The PDK used here is IHP SG13G2 with a modified .lib file: the timing, capacitance and power values were changed, while the .lef, .gds and wire RC files are unchanged. All results below are for the modified .lib, and differ from what the original PDK gives.

<file path="src/rtl/alu_pkg.sv">
// Shared definitions for the ALU command driver: opcodes, FSM states,
// response flag/error bit positions and the default ALU settle time.
package alu_pkg;

  localparam int unsigned SETTLE_CYCLES_DEFAULT = 2;

  typedef enum logic [1:0] {
    OP_ADD = 2'b00,
    OP_SUB = 2'b01,
    OP_AND = 2'b10,
    OP_XOR = 2'b11
  } alu_op_e;

  typedef enum logic [1:0] {
    ST_IDLE,
    ST_DRIVE,
    ST_CAPTURE,
    ST_RESP
  } state_e;

  // rsp_flags = {overflow, greater, is_eq, less, parity}
  localparam int unsigned FLAG_PARITY   = 0;
  localparam int unsigned FLAG_LESS     = 1;
  localparam int unsigned FLAG_IS_EQ    = 2;
  localparam int unsigned FLAG_GREATER  = 3;
  localparam int unsigned FLAG_OVERFLOW = 4;

  // rsp_err = {cmp_err, parity_err}
  localparam int unsigned ERR_PARITY = 0;
  localparam int unsigned ERR_CMP    = 1;

  function automatic logic is_one_hot3(input logic [2:0] v);
    return (v == 3'b001) || (v == 3'b010) || (v == 3'b100);
  endfunction

endpackage

</file>
<file path="src/rtl/alu_driver.sv">
// Drives one command at a time onto an external ALU, waits for it to settle,
// captures result and flags with consistency checks, and returns a response.
module alu_driver
  import alu_pkg::*;
#(
  parameter int unsigned SETTLE_CYCLES = SETTLE_CYCLES_DEFAULT
) (
  input  logic       clk,
  input  logic       rst,
  input  logic       cmd_valid,
  output logic       cmd_ready,
  input  logic [7:0] cmd_a,
  input  logic [7:0] cmd_b,
  input  logic [1:0] cmd_op,
  input  logic [3:0] cmd_tag,
  output logic [7:0] alu_a,
  output logic [7:0] alu_b,
  output logic [1:0] alu_op,
  output logic       alu_oe,
  input  logic [7:0] alu_y,
  input  logic       alu_parity,
  input  logic       alu_overflow,
  input  logic       alu_greater,
  input  logic       alu_is_eq,
  input  logic       alu_less,
  output logic       rsp_valid,
  input  logic       rsp_ready,
  output logic [7:0] rsp_y,
  output logic [3:0] rsp_tag,
  output logic [4:0] rsp_flags,
  output logic [1:0] rsp_err,
  output logic [15:0] cmd_count,
  output logic [7:0] err_count
);

  localparam logic [3:0] CNT_INIT = 4'(SETTLE_CYCLES - 1);

  state_e      state_q, state_d;
  logic [3:0]  cnt_q, cnt_d;
  logic [7:0]  a_q, a_d;
  logic [7:0]  b_q, b_d;
  alu_op_e     op_q, op_d;
  logic [3:0]  tag_q, tag_d;
  logic [7:0]  rsp_y_q, rsp_y_d;
  logic [4:0]  rsp_flags_q, rsp_flags_d;
  logic [1:0]  rsp_err_q, rsp_err_d;
  logic [15:0] cmd_count_q, cmd_count_d;
  logic [7:0]  err_count_q, err_count_d;

  always_comb begin
    state_d     = state_q;
    cnt_d       = cnt_q;
    a_d         = a_q;
    b_d         = b_q;
    op_d        = op_q;
    tag_d       = tag_q;
    rsp_y_d     = rsp_y_q;
    rsp_flags_d = rsp_flags_q;
    rsp_err_d   = rsp_err_q;
    cmd_count_d = cmd_count_q;
    err_count_d = err_count_q;
    cmd_ready   = 1'b0;
    alu_oe      = 1'b0;
    rsp_valid   = 1'b0;

    case (state_q)
      ST_IDLE: begin
        cmd_ready = 1'b1;
        if (cmd_valid) begin
          a_d     = cmd_a;
          b_d     = cmd_b;
          op_d    = alu_op_e'(cmd_op);
          tag_d   = cmd_tag;
          cnt_d   = CNT_INIT;
          state_d = ST_DRIVE;
        end
      end
      ST_DRIVE: begin
        alu_oe = 1'b1;
        if (cnt_q == 4'd0) state_d = ST_CAPTURE;
        else               cnt_d   = cnt_q - 4'd1;
      end
      ST_CAPTURE: begin
        alu_oe                     = 1'b1;
        rsp_y_d                    = alu_y;
        rsp_flags_d[FLAG_OVERFLOW] = alu_overflow;
        rsp_flags_d[FLAG_GREATER]  = alu_greater;
        rsp_flags_d[FLAG_IS_EQ]    = alu_is_eq;
        rsp_flags_d[FLAG_LESS]     = alu_less;
        rsp_flags_d[FLAG_PARITY]   = alu_parity;
        // Reported parity must match the parity of the reported result.
        rsp_err_d[ERR_PARITY]      = alu_parity ^ (^alu_y);
        rsp_err_d[ERR_CMP]         = ~is_one_hot3({alu_greater, alu_is_eq, alu_less});
        state_d                    = ST_RESP;
      end
      ST_RESP: begin
        rsp_valid = 1'b1;
        if (rsp_ready) begin
          cmd_count_d = cmd_count_q + 16'd1;
          if ((rsp_err_q != 2'b00) && (err_count_q != 8'hFF))
            err_count_d = err_count_q + 8'd1;
          state_d = ST_IDLE;
        end
      end
      default: state_d = ST_IDLE;
    endcase
  end

  always_ff @(posedge clk) begin
    if (rst) begin
      state_q     <= ST_IDLE;
      cnt_q       <= '0;
      a_q         <= '0;
      b_q         <= '0;
      op_q        <= OP_ADD;
      tag_q       <= '0;
      rsp_y_q     <= '0;
      rsp_flags_q <= '0;
      rsp_err_q   <= '0;
      cmd_count_q <= '0;
      err_count_q <= '0;
    end else begin
      state_q     <= state_d;
      cnt_q       <= cnt_d;
      a_q         <= a_d;
      b_q         <= b_d;
      op_q        <= op_d;
      tag_q       <= tag_d;
      rsp_y_q     <= rsp_y_d;
      rsp_flags_q <= rsp_flags_d;
      rsp_err_q   <= rsp_err_d;
      cmd_count_q <= cmd_count_d;
      err_count_q <= err_count_d;
    end
  end

  assign alu_a     = a_q;
  assign alu_b     = b_q;
  assign alu_op    = op_q;
  assign rsp_y     = rsp_y_q;
  assign rsp_tag   = tag_q;
  assign rsp_flags = rsp_flags_q;
  assign rsp_err   = rsp_err_q;
  assign cmd_count = cmd_count_q;
  assign err_count = err_count_q;

endmodule

</file>
<file path="config.mk">
export PLATFORM = ihp-sg13g2
export DESIGN_NAME = alu_driver
export DESIGN_NICKNAME = d
export VERILOG_FILES = /design/src/rtl/alu_pkg.sv /design/src/rtl/alu_driver.sv
export SDC_FILE = /design/constraint.sdc
export NUM_CORES = 1
export LEC_CHECK = 0
export ABC_AREA = 1
export BUFFER_PORTS_ARGS = -buffer_cell sg13g2_buf_2
export CORE_MARGIN = 20
export CORE_UTILIZATION = 45
export CTS_BUF_LIST = sg13g2_buf_2
export CTS_CLUSTER_SIZE = 6
export DETAILED_ROUTE_END_ITERATION = 10
export HOLD_SLACK_MARGIN = 0.06
export LIB_FILES = /design/modified/sg13g2_stdcell_typ_1p20V_25C.lib
export PLACE_DENSITY_LB_ADDON = 0.3
export SLEW_MARGIN = 10
export SYNTH_ARGS = -nofsm -noshare
export SYNTH_HDL_FRONTEND = slang
export SYNTH_SLANG_ARGS = --single-unit
</file>
<file path="constraint.sdc">
create_clock -name clk -period 1.2 [get_ports clk]
set_input_delay 0.06 -clock clk [delete_from_list [all_inputs] [get_ports clk]]
set_output_delay 0.06 -clock clk [all_outputs]
set_load 0.005 [all_outputs]
</file>
<file path="ihp-sg13g2_excerpts/config.mk">
# Some lines of ihp-sg13g2/config.mk
# A value set with ?= is a default, which the design's own settings replace.
export DONT_USE_CELLS += \
sg13g2_lgcp_1 \
sg13g2_sighold \
sg13g2_slgcp_1 \
sg13g2_dfrbp_2
export MIN_ROUTING_LAYER    ?= Metal2
export MAX_ROUTING_LAYER    ?= Metal5
</file>
<file path="ihp-sg13g2_excerpts/tech.lef">
# Some lines of ihp-sg13g2/lef/sg13g2_tech.lef
LAYER Metal2
  TYPE ROUTING ;
  DIRECTION VERTICAL ;
  PITCH 0.48 ;
  WIDTH 0.20 ;
END Metal2
LAYER Metal3
  TYPE ROUTING ;
  DIRECTION HORIZONTAL ;
  PITCH 0.42 ;
  WIDTH 0.20 ;
END Metal3
LAYER Metal4
  TYPE ROUTING ;
  DIRECTION VERTICAL ;
  PITCH 0.48 ;
  WIDTH 0.20 ;
END Metal4
LAYER Metal5
  TYPE ROUTING ;
  DIRECTION HORIZONTAL ;
  PITCH 0.42 ;
  WIDTH 0.20 ;
END Metal5
# Some lines of ihp-sg13g2/lef/sg13g2_stdcell.lef
SITE CoreSite
  CLASS CORE ;
  SIZE 0.48 BY 3.78 ;
END CoreSite
</file>
<file path="ihp-sg13g2_excerpts/setRC.tcl">
# Some lines of ihp-sg13g2/setRC.tcl
# kohm/um and pF/um, for estimates until the routed wires are extracted.
set_layer_rc -layer Metal2 -resistance 2.53519E-03 -capacitance 1.69121E-04
set_layer_rc -layer Metal3 -resistance 1.54329E-03 -capacitance 1.82832E-04
set_layer_rc -layer Metal4 -resistance 6.31424E-04 -capacitance 1.66454E-04
set_layer_rc -layer Metal5 -resistance 6.84051E-04 -capacitance 8.57431E-05
set_wire_rc -signal -resistance 2.07259E-03 -capacitance 1.73072E-04
set_wire_rc -clock -resistance 2.48603E-03 -capacitance 1.44812E-04
</file>
<file path="ihp-sg13g2_excerpts/modified/cells.lib">
/* modified .lib (not the original values) */
/* Excerpt of the modified library that the flow read. Cells: for some kinds of gate, the type with
   the most instances after synthesis of run 1. It also covers part of the worst setup path after
   layout of run 1. Delay tables are given for some arcs of that path, cut to the rows and columns
   near its slews and loads. The other tables are samples, cut to their first index points.
   Everything else is left out. */
/* /design/modified/sg13g2_stdcell_typ_1p20V_25C.lib (modified) */
library (sg13g2_stdcell_typ_1p20V_25C) {
  delay_model : table_lookup;
  capacitive_load_unit (1,pf);
  leakage_power_unit : "1pW";
  time_unit : "1ns";
  voltage_unit : "1V";
  nom_voltage : 1.2;
  power_lut_template (POWER_7x7ds1) {
    variable_1 : input_transition_time;
    variable_2 : total_output_net_capacitance;
  }
  lu_table_template (TIMING_DELAY_7x7ds1) {
    variable_1 : input_net_transition;
    variable_2 : total_output_net_capacitance;
  }
  power_lut_template (passive_POWER_7x1ds1) {
    variable_1 : input_transition_time;
  }
  cell (sg13g2_a21oi_1) {
    area : 9.072;
    cell_leakage_power : 97.3055;
    pin (Y) {
      direction : "output";
      function : "!((A1*A2)+B1)";
      max_capacitance : 0.3;
      timing () {
        related_pin : "A1";
        timing_sense : negative_unate;
        timing_type : combinational;
        cell_rise (TIMING_DELAY_7x7ds1) {
          index_1 ("0.0186, 0.0966, 0.174");
          index_2 ("0.001, 0.0234");
          values ( \
            "0.0483175, 0.184064", \
            "0.0748272, 0.217497", \
            "0.0893387, 0.245606" \
          );
        }
      }
    }
    pin (A1) {
      direction : "input";
      capacitance : 0.00301392;
    }
    pin (A2) {
      direction : "input";
      capacitance : 0.00304949;
    }
    pin (B1) {
      direction : "input";
      capacitance : 0.00287829;
    }
  }
  cell (sg13g2_buf_1) {
    area : 7.2576;
    cell_leakage_power : 73.9124;
    pin (X) {
      direction : "output";
      function : "A";
      max_capacitance : 0.3;
      timing () {
        related_pin : "A";
        timing_sense : positive_unate;
        timing_type : combinational;
        cell_rise (TIMING_DELAY_7x7ds1) {
          index_1 ("0.0186, 0.0966");
          index_2 ("0.001, 0.0234, 0.039");
          values ( \
            "0.0462218, 0.107243, 0.147769", \
            "0.0771661, 0.138782, 0.179374" \
          );
        }
      }
    }
    pin (A) {
      direction : "input";
      capacitance : 0.00185598;
    }
  }
  cell (sg13g2_dfrbpq_1) {
    area : 48.9888;
    cell_leakage_power : 454.359;
    pin (Q) {
      direction : "output";
      function : "IQ";
      max_capacitance : 0.3;
    }
    pin (CLK) {
      direction : "input";
      capacitance : 0.00216035;
      internal_power () {
        rise_power (passive_POWER_7x1ds1) {
          index_1 ("0.0186, 0.0966");
          values ( \
            "0.00718042, 0.00692933" \
          );
        }
      }
    }
    pin (D) {
      direction : "input";
      capacitance : 0.0011073;
    }
    pin (RESET_B) {
      direction : "input";
      capacitance : 0.00396759;
    }
    ff (IQ,IQN) {
      clear : "RESET_B'";
      clocked_on : "CLK";
      next_state : "D";
    }
  }
  cell (sg13g2_dfrbpq_2) {
    area : 50.8032;
    pin (Q) {
      direction : "output";
      function : "IQ";
      max_capacitance : 0.6;
      timing () {
        related_pin : "CLK";
        timing_sense : non_unate;
        timing_type : rising_edge;
        cell_rise (TIMING_DELAY_7x7ds1) {
          index_1 ("0.0186, 0.0966");
          index_2 ("0.001, 0.0468");
          values ( \
            "0.180877, 0.258385", \
            "0.22143, 0.298928" \
          );
        }
      }
    }
    pin (CLK) {
      direction : "input";
      capacitance : 0.00216767;
    }
    pin (D) {
      direction : "input";
      capacitance : 0.00111016;
    }
    pin (RESET_B) {
      direction : "input";
      capacitance : 0.00400196;
    }
    ff (IQ,IQN) {
      clear : "RESET_B'";
      clocked_on : "CLK";
      next_state : "D";
    }
  }
  cell (sg13g2_inv_1) {
    area : 5.4432;
    cell_leakage_power : 35.2818;
    pin (Y) {
      direction : "output";
      function : "!(A)";
      max_capacitance : 0.3;
      timing () {
        related_pin : "A";
        timing_sense : negative_unate;
        timing_type : combinational;
        cell_rise (TIMING_DELAY_7x7ds1) {
          index_1 ("0.0186, 0.0966, 0.174");
          index_2 ("0.001, 0.0234, 0.039");
          values ( \
            "0.0228268, 0.0942356, 0.142232", \
            "0.0442151, 0.141391, 0.1913", \
            "0.0548998, 0.178743, 0.234473" \
          );
        }
      }
      internal_power () {
        related_pin : "A";
        rise_power (POWER_7x7ds1) {
          index_1 ("0.0186, 0.0966");
          index_2 ("0.001, 0.0234");
          values ( \
            "0.00124506, 0.00160107", \
            "0.00124469, 0.0014029" \
          );
        }
      }
    }
    pin (A) {
      direction : "input";
      capacitance : 0.00272408;
    }
  }
  cell (sg13g2_nand2_1) {
    area : 7.2576;
    cell_leakage_power : 75.5584;
    pin (Y) {
      direction : "output";
      function : "!(A*B)";
      max_capacitance : 0.3;
    }
    pin (A) {
      direction : "input";
      capacitance : 0.00227988;
    }
    pin (B) {
      direction : "input";
      capacitance : 0.00235271;
    }
  }
  cell (sg13g2_nand2_2) {
    area : 10.8864;
    pin (Y) {
      direction : "output";
      function : "!(A*B)";
      max_capacitance : 0.6;
      timing () {
        related_pin : "A";
        timing_sense : negative_unate;
        timing_type : combinational;
        cell_fall (TIMING_DELAY_7x7ds1) {
          index_1 ("0.0966, 0.174");
          index_2 ("0.001, 0.0468, 0.078");
          values ( \
            "0.046231, 0.161391, 0.225331", \
            "0.0574364, 0.195551, 0.263414" \
          );
        }
      }
    }
    pin (A) {
      direction : "input";
      capacitance : 0.00441738;
    }
    pin (B) {
      direction : "input";
      capacitance : 0.00451337;
    }
  }
  cell (sg13g2_nor2_1) {
    area : 7.2576;
    cell_leakage_power : 89.5574;
    pin (Y) {
      direction : "output";
      function : "!(A+B)";
      max_capacitance : 0.3;
      internal_power () {
        related_pin : "B";
        rise_power (POWER_7x7ds1) {
          index_1 ("0.0186, 0.0966");
          index_2 ("0.001, 0.0234, 0.039");
          values ( \
            "0.00197527, 0.00234472, 0.00234694", \
            "0.0019015, 0.00212074, 0.00215215" \
          );
        }
      }
    }
    pin (A) {
      direction : "input";
      capacitance : 0.00231092;
    }
    pin (B) {
      direction : "input";
      capacitance : 0.00221849;
    }
  }
  cell (sg13g2_nor2b_1) {
    area : 9.072;
    pin (Y) {
      direction : "output";
      function : "!(A+!B_N)";
      max_capacitance : 0.3;
      timing () {
        related_pin : "A";
        timing_sense : negative_unate;
        timing_type : combinational;
        cell_rise (TIMING_DELAY_7x7ds1) {
          index_1 ("0.0186, 0.0966");
          index_2 ("0.001, 0.0234, 0.039");
          values ( \
            "0.0261383, 0.124385, 0.191109", \
            "0.043108, 0.150486, 0.217296" \
          );
        }
      }
    }
    pin (A) {
      direction : "input";
      capacitance : 0.00222184;
    }
    pin (B_N) {
      direction : "input";
      capacitance : 0.00172211;
    }
  }
  cell (sg13g2_o21ai_1) {
    area : 9.072;
    cell_leakage_power : 94.98;
    pin (Y) {
      direction : "output";
      function : "!((A1+A2)*B1)";
      max_capacitance : 0.3;
      timing () {
        related_pin : "A1";
        timing_sense : negative_unate;
        timing_type : combinational;
        cell_rise (TIMING_DELAY_7x7ds1) {
          index_1 ("0.0186, 0.0966");
          index_2 ("0.001, 0.0234, 0.039");
          values ( \
            "0.0768677, 0.257171, 0.380632", \
            "0.109651, 0.294437, 0.418223" \
          );
        }
      }
    }
    pin (A1) {
      direction : "input";
      capacitance : 0.00266352;
    }
    pin (A2) {
      direction : "input";
      capacitance : 0.00263907;
    }
    pin (B1) {
      direction : "input";
      capacitance : 0.00253561;
    }
  }
  cell (sg13g2_tiehi) {
    area : 7.2576;
    cell_leakage_power : 46.4529;
    pin (L_HI) {
      direction : "output";
      function : "1";
    }
  }
  cell (sg13g2_xnor2_1) {
    area : 14.5152;
    cell_leakage_power : 101.279;
    pin (Y) {
      direction : "output";
      function : "!(A^B)";
      max_capacitance : 0.3;
      timing () {
        related_pin : "A";
        timing_sense : non_unate;
        timing_type : combinational;
        cell_rise (TIMING_DELAY_7x7ds1) {
          index_1 ("0.0186, 0.0966, 0.174");
          index_2 ("0.001, 0.0234, 0.039");
          values ( \
            "0.0549401, 0.188279, 0.27911", \
            "0.0827572, 0.220769, 0.311968", \
            "0.100038, 0.248831, 0.340817" \
          );
        }
      }
    }
    pin (A) {
      direction : "input";
      capacitance : 0.00399147;
    }
    pin (B) {
      direction : "input";
      capacitance : 0.0036127;
    }
  }
}
</file>
# results with the modified .lib
Cells and area after synthesis of run 1, for the excerpt's cell types --
Instances and area:
- nor2_1 | count 110, area of all instances 798.3 sq um
- dfrbpq_1 | count 67, area of all instances 3282.2 sq um
- inv_1 | count 31, area of all instances 168.7 sq um
- buf_1 | count 14, area of all instances 101.6 sq um
- nand2_1 | count 10, area of all instances 72.6 sq um
- xnor2_1 | count 8, area of all instances 116.1 sq um
- a21oi_1 | count 8, area of all instances 72.6 sq um
- nor2b_1 | count 5, area of all instances 45.4 sq um
- nand2_2 | count 3, area of all instances 32.7 sq um
- o21ai_1 | count 3, area of all instances 27.2 sq um
- tiehi | count 1, area of all instances 7.3 sq um
- types not in the excerpt (10) | count 81, area of all instances 823.6 sq um
- total | count 341, area of all instances 5548.3 sq um

Worst setup path after layout of run 1, arc by arc --
Loads are pin plus wire capacitance. Wire resistance can move a delay away from a plain table lookup.
Start of the path: path type register to register, launch clock arrival 0.2742 ns
Arcs:
- dfrbpq_2 | arc CLK to Q, transitions rise to rise, wire delay to the input 0.0000 ns, input transition 0.0504 ns, fanout 3, load capacitance 0.0158 pF, arc delay 0.2224 ns, arrival at the output 0.4967 ns
- nand2_2 | arc B to Y, transitions rise to fall, wire delay to the input 0.0001 ns, input transition 0.0487 ns, fanout 2, load capacitance 0.0087 pF, arc delay 0.0572 ns, arrival at the output 0.5540 ns
- nor2b_1 | arc A to Y, transitions fall to rise, wire delay to the input 0.0001 ns, input transition 0.0392 ns, fanout 1, load capacitance 0.0069 pF, arc delay 0.0572 ns, arrival at the output 0.6113 ns
- nand2_2 | arc B to Y, transitions rise to fall, wire delay to the input 0.0000 ns, input transition 0.0562 ns, fanout 2, load capacitance 0.0090 pF, arc delay 0.0602 ns, arrival at the output 0.6716 ns
- nor4_2 | arc D to Y, transitions fall to rise, wire delay to the input 0.0001 ns, input transition 0.0418 ns, fanout 2, load capacitance 0.0071 pF, arc delay 0.0788 ns, arrival at the output 0.7504 ns
- nand3_1 | arc A to Y, transitions rise to fall, wire delay to the input 0.0001 ns, input transition 0.0888 ns, fanout 2, load capacitance 0.0090 pF, arc delay 0.1129 ns, arrival at the output 0.8634 ns
- nor4_2 | arc D to Y, transitions fall to rise, wire delay to the input 0.0001 ns, input transition 0.0974 ns, fanout 2, load capacitance 0.0104 pF, arc delay 0.1065 ns, arrival at the output 0.9700 ns
- nand2_2 | arc A to Y, transitions rise to fall, wire delay to the input 0.0001 ns, input transition 0.1110 ns, fanout 5, load capacitance 0.0265 pF, arc delay 0.1145 ns, arrival at the output 1.0846 ns
- nor3_2 | arc B to Y, transitions fall to rise, wire delay to the input 0.0002 ns, input transition 0.0963 ns, fanout 2, load capacitance 0.0070 pF, arc delay 0.0863 ns, arrival at the output 1.1712 ns
- buf_1 | arc A to X, transitions rise to rise, wire delay to the input 0.0000 ns, input transition 0.0644 ns, fanout 1, load capacitance 0.0083 pF, arc delay 0.0844 ns, arrival at the output 1.2556 ns
- nor3_2 | arc B to Y, transitions rise to fall, wire delay to the input 0.0001 ns, input transition 0.0406 ns, fanout 1, load capacitance 0.0033 pF, arc delay 0.0271 ns, arrival at the output 1.2828 ns
End of the path: arrival 1.2828 ns, required time 1.3523 ns, setup slack 0.0695 ns

# results with the modified .lib
==> results.py, run 1 <==
metrics = {
    "outcome": {
        "outcome": "finished, violations left",
        "violations": "max-fanout violations",
    },
    "worst_setup_path": {
        "critPathLaunchType": "flop",
        "reg2reg_depth": 10,
        "crit_buf_inv": 1,
        "cp.arrival_ns": 1.28,
        "critical-path-max-stage-delay_ns": 0.22,
        "cpMostUsedCell": "nand2_2",
        "endpoint_kind": "flop",
        "reg2reg_from": "cmd_count[1]",
        "critPathKind": "reg -> reg",
        "r2r_setup_slack_ns": 0.07,
        "cp_cell_sequence": "nand2_2 > nor2b_1 > nand2_2 > nor4_2 > nand3_1 > nor4_2 > nand2_2 > nor3_2 > buf_1 > nor3_2",
        "rr_endpoint": "cmd_count[14]",
        "slowest_stage": "dfrbpq_2",
        "path_max_fanout": 5,
        "crit_family": "simple AND/OR/NAND/NOR gates",
        "cp.required_ns": 1.35,
    },
    "die": {
        "fp.dieW_um": 151.0,
        "rows": 28,
        "die_h_um": 151.0,
        "taps": 0,
        "die_area_um2": 22810,
        "ios": 103,
        "core_um2": 11740,
        "initial_core_util_pct": 47.28,
    },
    "placement": {
        "gp_congestion": 0.5421,
        "port_buffers": 102,
        "dp_hpwl_um": 9251,
    },
    "route": {
        "finalWirelength_um": 12750,
        "dr.first_iter.drc_count": 179,
        "first_pass_iters": 4,
        "num_vias": 2912,
        "drtAntennaViolNets": 0,
        "drc_errors": 0,
        "wire_per_inst_um": 21.17,
        "vias_per_cell": 4.837,
    },
    "timing": {
        "relSlewSlack_pct": 91.42,
        "max_freq_ghz": 0.8846,
        "worst_pin_slew_ns": 0.2152,
        "final.period_utilization_pct": 94.21,
        "drv_fanout": 1,
        "hold_viol": 0,
        "rsz0062_at_grt": "true",
        "setup_viol": 0,
        "clock-skew-final_ns": 0.007083,
        "min_period_ns": 1.130,
        "fin_setup_tns_ns": 0,
        "maxSlewViolCount": 0,
    },
    "min_path": {
        "min_path_type": "in -> reg",
        "hold_start": "cmd_tag[0]",
        "min_path_cells": 4,
        "hold_end": "rsp_tag[0]",
    },
    "synthesis": {
        "avgSynthCellArea_um2": 16.27,
        "synth_cells": 341,
        "synth.distinct_cells": 21,
        "synth_area_leaders": "dfrbpq_1 (59%), nor2_1 (14%), nor3_1 (10%)",
        "ys_seq_area_share_pct": 59.16,
        "synth_top_area_cell": "dfrbpq_1",
        "yosys_warnings": 1,
        "ys_ff_latch": 67,
        "syn_area_um2": 5548,
        "synth_top_area_share_pct": 59.16,
        "synth_ff_type": "dfrbpq_1",
    },
    "cts": {
        "clock_latency_ns": 0.28,
        "clkSlewWorstSetupHoldPaths_ns": 0.05,
        "htreeDepth": 4,
        "cts.sinks": 67,
        "clk_path_buf_depth": 2,
        "cts-root-buf": "buf_2",
        "cts_buffers": 17,
        "tritoncts": "built",
    },
    "pwr": {
        "ir_worst_vdd_mv": 4.181,
        "power.static_leakage_uw": 0.2204,
        "p_per_area_nw_per_um2": 466.8,
    },
    "global_routing": {
        "overflow": 0,
        "grt_max_degree": 17,
        "grtUsageTotal_pct": 7.656,
        "antenna_found_initial": 0,
        "grt_pass1_vias": 2916,
        "grt_pass1_wl_um": 19090,
    },
    "job": {
        "max_cap_viol_count": 0,
    },
    "cells_and_area": {
        "diodes": 0,
        "drive_gt1_share_pct": 25.42,
        "mostFrequentLayoutCells": "buf_2 (132), nor2_1 (110), tiehi (67), dfrbpq_1 (63), nor3_1 (60)",
        "final_nets": 630,
        "utilization_pct": 68.69,
        "area_growth_pct": 45.29,
        "final_common_cell": "buf_2",
        "n_fill_cell": 591,
    },
}
cell usage after synthesis, types with 3 or more instances:
library cell	number
inv_1	31
o21ai_1	3
a21oi_1	8
dfrbpq_1	67
a22oi_1	3
nand2_2	3
nand3_1	3
nor2_1	110
nor3_1	61
xnor2_1	8
nor3_2	6
nor2b_1	5
nand2_1	10
buf_1	14
layout make-up:
type	instances	area, um2	share of cell area, %
multi-input cells	228	2014	24.98
inverters	31	170.6	2.116
clock buffers	30	272.2	3.376
repair buffers	179	1829	22.69
flip-flops and latches	67	3290	40.81
tie cells	67	486.3	6.032
tightest hold or removal path, stage by stage:
cell and delay (ns):
dlygate4sd3_1 0.33, buf_2 0.07, nor2_1 0.04, nor3_1 0.03
report_power, final:
| group | internal (uW) | switching [uW] |
|---|---|---|
| clock | 537 | 456 |
| combinational | 322 | 292 |
| sequential | 2100 | 53.6 |
cell families (layout without fill, tap and decap cells):
family	Yosys count	after routing	synth area share (%)
buffers and inverters	45	240	4.873
XOR/XNOR	9	9	2.355
other	1	67	0.1308
AO/OA/AOI/OAI	14	14	2.385
flip-flops	67	67	59.16
AND/OR/NAND/NOR	205	205	31.10
flip-flops by register name (all words and copies together) (netlist names):
register / flops
alu_a: 8
rsp_flags: 5
rsp_tag: 4
cmd_count: 16
alu_op: 2
alu_b: 8
rsp_err: 2
cnt_q: 4
rsp_y: 8
state_q: 2
err_count: 8
layer usage:
metal	GRT usage (%)	routed length, um	up-vias
Metal3	10.78	4978	56
Metal4	0.6764	423	0
Metal5	0	0	-
Metal1	-	-	1590
Metal2	20.37	7343	1266
how the worst max path moves through the flow:
stage	startpoint	slack, ns	cells after the start	to
2_1_floorplan	state_q[0]	0.15	9	cmd_count[15]
3_3_place_gp	state_q[0]	0.09	10	cmd_count[15]
3_5_place_dp	state_q[0]	0.02	10	cmd_count[15]
4_1_cts	cmd_count[0]	0.01	10	cmd_count[15]
5_1_grt	state_q[1]	-0.03	10	cmd_count[14]
6_report	cmd_count[1]	0.07	10	cmd_count[14]
per-stage QoR:
step	setup WS (ns)	total power (uW)	instances	area (um2)	hold slack, ns
after floorplan	0.1464	2412	407	6027	0.1504
after global placement	0.09033	2677	517	7011	0.2103
after detailed placement	0.01602	2699	517	7011	0.2161
after CTS	0.01226	3776	587	7922	0.2524
after global routing	-0.03420	3968	602	8061	0.2320
final	0.06952	3763	602	8061	0.2753
repair_timing:
item	4_1_cts	5_1_grt
hold buffers	38	0
setup buffers	2	15
hold endpoints to repair	46	0
pin swaps	4	6
gates resized for setup	2	7
setup endpoints to repair	3	8
gates cloned	0	0
Power figures use the tool's default switching activity.
==> inputs of run 2 (changes only) <==
--- a/config.mk
+++ b/config.mk
@@ -5,9 +5,9 @@
 export SDC_FILE = /design/constraint.sdc
 export NUM_CORES = 1
 export LEC_CHECK = 0
-export ABC_AREA = 1
+export ABC_AREA = 0
 export BUFFER_PORTS_ARGS = -buffer_cell sg13g2_buf_2
-export CORE_MARGIN = 20
+export CORE_MARGIN = 35
 export CORE_UTILIZATION = 45
 export CTS_BUF_LIST = sg13g2_buf_2
 export CTS_CLUSTER_SIZE = 6
# results with the modified .lib
==> run 2 against run 1 <==
  * The run still ends with max-fanout violations unresolved
  * Sequential power is 3% lower
  * Final area is 1.5% lower
  * Die area is 45% higher
  * Flip-flop and latch count stayed put
  * Largest power group unchanged
==> results.py, run 2 <==
metrics = {
    "min_path": {
        "min_path_cells": 4,
        "min_path_type": "in -> reg",
        "hold_start": "cmd_valid",
        "hold_end": "state_q[0]",
    },
    "timing": {
        "fin_ws_ns": 0.1084,
        "drv_fanout": 1,
        "worst_pin_slew_ns": 0.2366,
        "max_freq_ghz": 0.9160,
        "maxSlewViolCount": 0,
        "rsz0062_at_grt": "false",
        "setup_viol": 0,
        "min_period_ns": 1.092,
        "fin_setup_tns_ns": 0,
        "final.period_utilization_pct": 90.97,
        "clock-skew-final_ns": 0.007737,
        "relSlewSlack_pct": 90.56,
        "hold_viol": 0,
    },
    "route": {
        "num_vias": 2803,
        "finalWirelength_um": 13900,
        "drc_errors": 0,
        "dr.first_iter.drc_count": 114,
        "dr_wl_metal4_um": 211,
        "vias_per_cell": 4.926,
        "drtAntennaViolNets": 0,
        "wire_per_inst_um": 24.42,
        "first_pass_iters": 4,
        "metal2Wirelength_um": 7659,
        "dr_wl_metal3_um": 6025,
        "top_layer_used": "Metal4",
    },
    "placement": {
        "port_buffers": 102,
        "dp_hpwl_um": 10760,
        "placedCellCount": 502,
        "place_ws_ns": 0.1204,
        "gp_congestion": 0.5476,
    },
    "synthesis": {
        "synth_xor_xnor_area_share_pct": 6.954,
        "ys_seq_area_share_pct": 58.24,
        "synth_comb_area_leader": "simple AND/OR/NAND/NOR gates",
        "synth_ff_type": "dfrbpq_1",
        "synth_top_area_cell": "dfrbpq_1",
        "syn_area_um2": 5636,
        "synthTopCellsByCount": "nand2_1 (80), dfrbpq_1 (67), a21oi_1 (43)",
        "yosysMostFrequentCell": "nand2_1",
        "ys_ff_latch": 67,
        "avgSynthCellArea_um2": 17.18,
        "synth_cells": 328,
        "yosys_warnings": 1,
        "synth_compound_area_share_pct": 8.274,
        "synth_top_area_share_pct": 58.24,
        "synth.distinct_cells": 25,
        "synth_mux_area_share_pct": 0,
        "yosys.area_share.simple_pct": 23.25,
        "synth_area_leaders": "dfrbpq_1 (58%), nand2_1 (10%), a21oi_1 (6.9%)",
    },
    "die": {
        "die_area_um2": 33090,
        "core_um2": 11840,
        "ios": 103,
        "taps": 0,
        "initial_core_util_pct": 47.61,
        "rows": 28,
        "fp.dieW_um": 181.9,
        "die_h_um": 181.9,
    },
    "cells_and_area": {
        "largest_register_ffs": 16,
        "mostFrequentLayoutCells": "buf_2 (132), nand2_1 (80), dfrbpq_1 (67), tiehi (67), a21oi_1 (43)",
        "area_growth_pct": 40.95,
        "diodes": 0,
        "drive_gt1_share_pct": 23.37,
        "final_nets": 597,
        "fin_cells": 569,
        "final_common_cell": "buf_2",
        "utilization_pct": 67.11,
    },
    "worst_setup_path": {
        "rr_endpoint": "cmd_count[15]",
        "cp.required_ns": 1.33,
        "reg2reg_depth": 4,
        "cp.arrival_ns": 1.23,
        "endpoint_kind": "flop",
        "critPathLaunchType": "flop",
        "r2r_setup_slack_ns": 0.11,
        "reg2reg_from": "cmd_count[1]",
        "path_max_fanout": 8,
        "critPathKind": "reg -> reg",
    },
    "cts": {
        "tritoncts": "built",
        "clock_latency_ns": 0.27,
        "cts.sinks": 67,
        "htreeDepth": 4,
        "cts-root-buf": "buf_2",
        "cts_buffers": 17,
        "clk_path_buf_depth": 2,
        "clkSlewWorstSetupHoldPaths_ns": 0.05,
    },
    "pwr": {
        "power.static_leakage_uw": 0.2264,
        "p_per_area_nw_per_um2": 452.7,
        "p_total_uw": 3596,
        "ir_worst_vdd_mv": 8.077,
    },
    "outcome": {
        "outcome": "finished, violations left",
        "violations": "max-fanout violations",
    },
    "global_routing": {
        "grtUsageTotal_pct": 5.693,
        "overflow": 0,
        "antenna_found_initial": 0,
        "grt_max_degree": 17,
        "grt_pass1_wl_um": 20780,
        "grt_pass1_vias": 2948,
    },
    "job": {
        "max_cap_viol_count": 0,
    },
}
## run 2: through the flow
stage / cell area, um2 / hold WS (ns)
finish: 7943 / 0.1019
global route: 7943 / 0.07906
CTS: 7943 / 0.07856
detailed placement: 7067 / 0.2195
global placement: 7067 / 0.2180
floorplan: 6115 / 0.1667
## run 2: worst max-delay path, cell delays in order, from the launching register on
cell and delay (ns):
dfrbpq_1 0.23, nand4_1 0.17, nor4_2 0.23, nand4_1 0.17, o21ai_1 0.14
## run 2: cells by family after synthesis
| family | Yosys count |
|---|---|
| XOR/XNOR | 27 |
| other | 1 |
| AND/OR/NAND/NOR | 159 |
| AO/OA/AOI/OAI | 50 |
| flip-flops | 67 |
| buffers and inverters | 24 |
## run 2: worst max path at each step
stage / from / end / slack [ns] / cells after the start
2_1_floorplan: err_count[4] / err_count[5] / 0.21 / 5
3_3_place_gp: state_q[0] / err_count[3] / 0.19 / 6
4_1_cts: cmd_count[0] / cmd_count[11] / 0.1 / 5
5_1_grt: cmd_count[1] / cmd_count[11] / 0.0007 / 5
6_report: cmd_count[1] / cmd_count[15] / 0.11 / 4
3_5_place_dp: cmd_count[1] / cmd_count[11] / 0.12 / 5
## run 2: routing by layer
| layer | GRT usage, % | vias to the layer above |
|---|---|---|
| Metal4 | 0 | 0 |
| Metal3 | 9.137 | 34 |
| Metal1 | - | 1536 |
| Metal2 | 14.13 | 1233 |
| Metal5 | 0 | - |
## run 2: cell type report
class | count | area [um2]
Inverter | 7 | 38.10
Sequential cell | 67 | 3282
Tie cell | 67 | 486.3
Timing Repair Buffer | 162 | 1696
Clock buffer | 30 | 272.2
Fill cell | 601 | 3894
Multi-Input combinational cell | 236 | 2168
## run 2: timing repair
item                                   in CTS  in global routing
hold buffers                               37                  0
gates resized for setup                     0                  0
endpoints found under the hold margin      44                  0
setup buffers                               0                  0
## run 2: where the power goes
| part | internal, uW | total [uW] | switching [uW] |
|---|---|---|---|
| logic | 254 | 511 | 257 |
| clock network | 537 | 988 | 451 |
| registers | 2060 | 2100 | 40.9 |
| total | 2850 | 3600 | 749 |
==> inputs of run 3 (changes only) <==
--- a/config.mk
+++ b/config.mk
@@ -12,9 +12,10 @@
 export CTS_BUF_LIST = sg13g2_buf_2
 export CTS_CLUSTER_SIZE = 6
 export DETAILED_ROUTE_END_ITERATION = 10
-export HOLD_SLACK_MARGIN = 0.06
+export GPL_ROUTABILITY_DRIVEN = 0
 export LIB_FILES = /design/modified/sg13g2_stdcell_typ_1p20V_25C.lib
 export PLACE_DENSITY_LB_ADDON = 0.3
+export REMOVE_ABC_BUFFERS = 1
 export SLEW_MARGIN = 10
 export SYNTH_ARGS = -nofsm -noshare
 export SYNTH_HDL_FRONTEND = slang
# results with the modified .lib
==> run 3 against run 2 <==
  * The flow still finishes with violations (max-fanout violations)
  * Flip-flop and latch count is the same
  * Final cell count rose by 1.8%
  * Via count down 0.43%
  * Largest power group unchanged
  * Combinational power rose by 4%
  * Worst setup slack better by 0.011 ns
==> results.py, run 3 (synthesized netlist as in run 2, its figures left out) <==
metrics = {
    "outcome": {
        "outcome": "finished, violations left",
        "violations": "max-fanout violations",
    },
    "global_routing": {
        "overflow": 0,
        "grt_pass1_wl_um": 20600,
        "antenna_found_initial": 0,
        "grt_max_degree": 17,
        "grtUsageTotal_pct": 5.597,
        "grt_pass1_vias": 2921,
    },
    "worst_setup_path": {
        "path_max_fanout": 5,
        "cp.arrival_ns": 1.23,
        "cp.required_ns": 1.35,
        "endpoint_kind": "flop",
        "critPathKind": "reg -> reg",
        "critPathLaunchType": "flop",
    },
    "cells_and_area": {
        "area_growth_pct": 42.37,
        "drive_gt1_share_pct": 23.49,
        "final_common_cell": "buf_2",
        "diodes": 0,
        "final_nets": 607,
        "seqCellArea_um2": 3282,
        "largest_register_ffs": 16,
        "mostFrequentLayoutCells": "buf_2 (134), nand2_1 (80), dfrbpq_1 (67), tiehi (67), a21oi_1 (43)",
        "n_fill_cell": 628,
        "utilization_pct": 67.78,
        "multi_input_area_um2": 2172,
    },
    "route": {
        "drtAntennaViolNets": 0,
        "dr_wl_metal4_um": 227,
        "first_pass_iters": 4,
        "dr_wl_metal3_um": 4929,
        "drc_errors": 0,
        "finalWirelength_um": 13870,
        "num_vias": 2791,
        "metal2Wirelength_um": 8712,
        "wire_per_inst_um": 23.96,
        "dr.first_iter.drc_count": 159,
        "vias_per_cell": 4.820,
    },
    "die": {
        "ios": 103,
        "die_h_um": 181.9,
        "fp.dieW_um": 181.9,
        "die_area_um2": 33090,
        "core_um2": 11840,
        "initial_core_util_pct": 47.61,
        "rows": 28,
        "taps": 0,
    },
    "cts": {
        "clkSlewWorstSetupHoldPaths_ns": 0.05,
        "cts_buffers": 17,
        "tritoncts": "built",
        "cts-root-buf": "buf_2",
        "clk_path_buf_depth": 2,
        "htreeDepth": 4,
        "cts.sinks": 67,
        "clock_latency_ns": 0.27,
    },
    "timing": {
        "min_period_ns": 1.081,
        "relSlewSlack_pct": 90.60,
        "maxSlewViolCount": 0,
        "fin_setup_tns_ns": 0,
        "setup_viol": 0,
        "worst_pin_slew_ns": 0.2357,
        "max_freq_ghz": 0.9253,
        "worst_hold_slack_ns": 0.1290,
        "drv_fanout": 1,
        "clock-skew-final_ns": 0.006137,
        "fin_ws_ns": 0.1192,
        "final.period_utilization_pct": 90.06,
        "rsz0062_at_grt": "false",
        "hold_viol": 0,
    },
    "pwr": {
        "power.static_leakage_uw": 0.2198,
        "p_total_uw": 3617,
        "ir_worst_vdd_mv": 6.843,
        "p_per_area_nw_per_um2": 450.8,
    },
    "job": {
        "max_cap_viol_count": 0,
    },
    "min_path": {
        "min_path_type": "in -> reg",
    },
    "placement": {
        "port_buffers": 102,
        "dp_hpwl_um": 10930,
        "place_ws_ns": 0.09096,
    },
}
## run 3: path summary, 6_finish.rpt
path | startpoint | end | slack [ns] | cells past startpoint
worst max-delay path | err_count[4] | err_count[5] | 0.12 | 6
worst min-delay path | cmd_valid | state_q[0] | 0.13 | 4
worst max register to register | err_count[4] | err_count[5] | 0.12 | 6
worst min register to register | cnt_q[3] | cnt_q[3] | 0.30 | 2
## run 3: repair_timing
action                     4_1_cts  5_1_grt
setup buffers                    0        1
resized for setup                0        1
hold endpoints to repair        35        2
hold buffers                    36        1
setup endpoints to repair        0        4
## run 3: area by class of cell
cell class	count	area share [%]
timing repair buffer	172	22.09
clock buffer	30	3.392
inverter	7	0.4749
sequential	67	40.91
tie	67	6.061
multi-input combinational	236	27.07
## run 3: layer usage
layer / vias to the layer above / global-route usage (%) / share of wire (%)
Metal4: 2 / 0.1041 / 1.6
Metal3: 29 / 7.094 / 36
Metal2: 1201 / 16.16 / 63
Metal1: 1559 / - / -
Metal5: - / 0 / 0.036
## run 3: worst max-delay path, stage by stage (launching register included)
cell	delay [ns]
dfrbpq_1	0.24
and4_1	0.13
a221oi_1	0.17
buf_2	0.14
nand4_1	0.12
xor2_1	0.12
nor2_1	0.04
## run 3: metrics by stage
step           instance area [um2]  std cells
3_3_place_gp                  7134        511
2_1_floorplan                 5975        377
4_1_cts                       7994        577
5_1_grt                       8023        579
3_5_place_dp                  7134        511
6_report                      8023        579
## run 3: power breakdown
group	switching (uW)	total [uW]	internal, uW
logic	264	530	266
clock network	453	990	537
registers	40.6	2100	2060
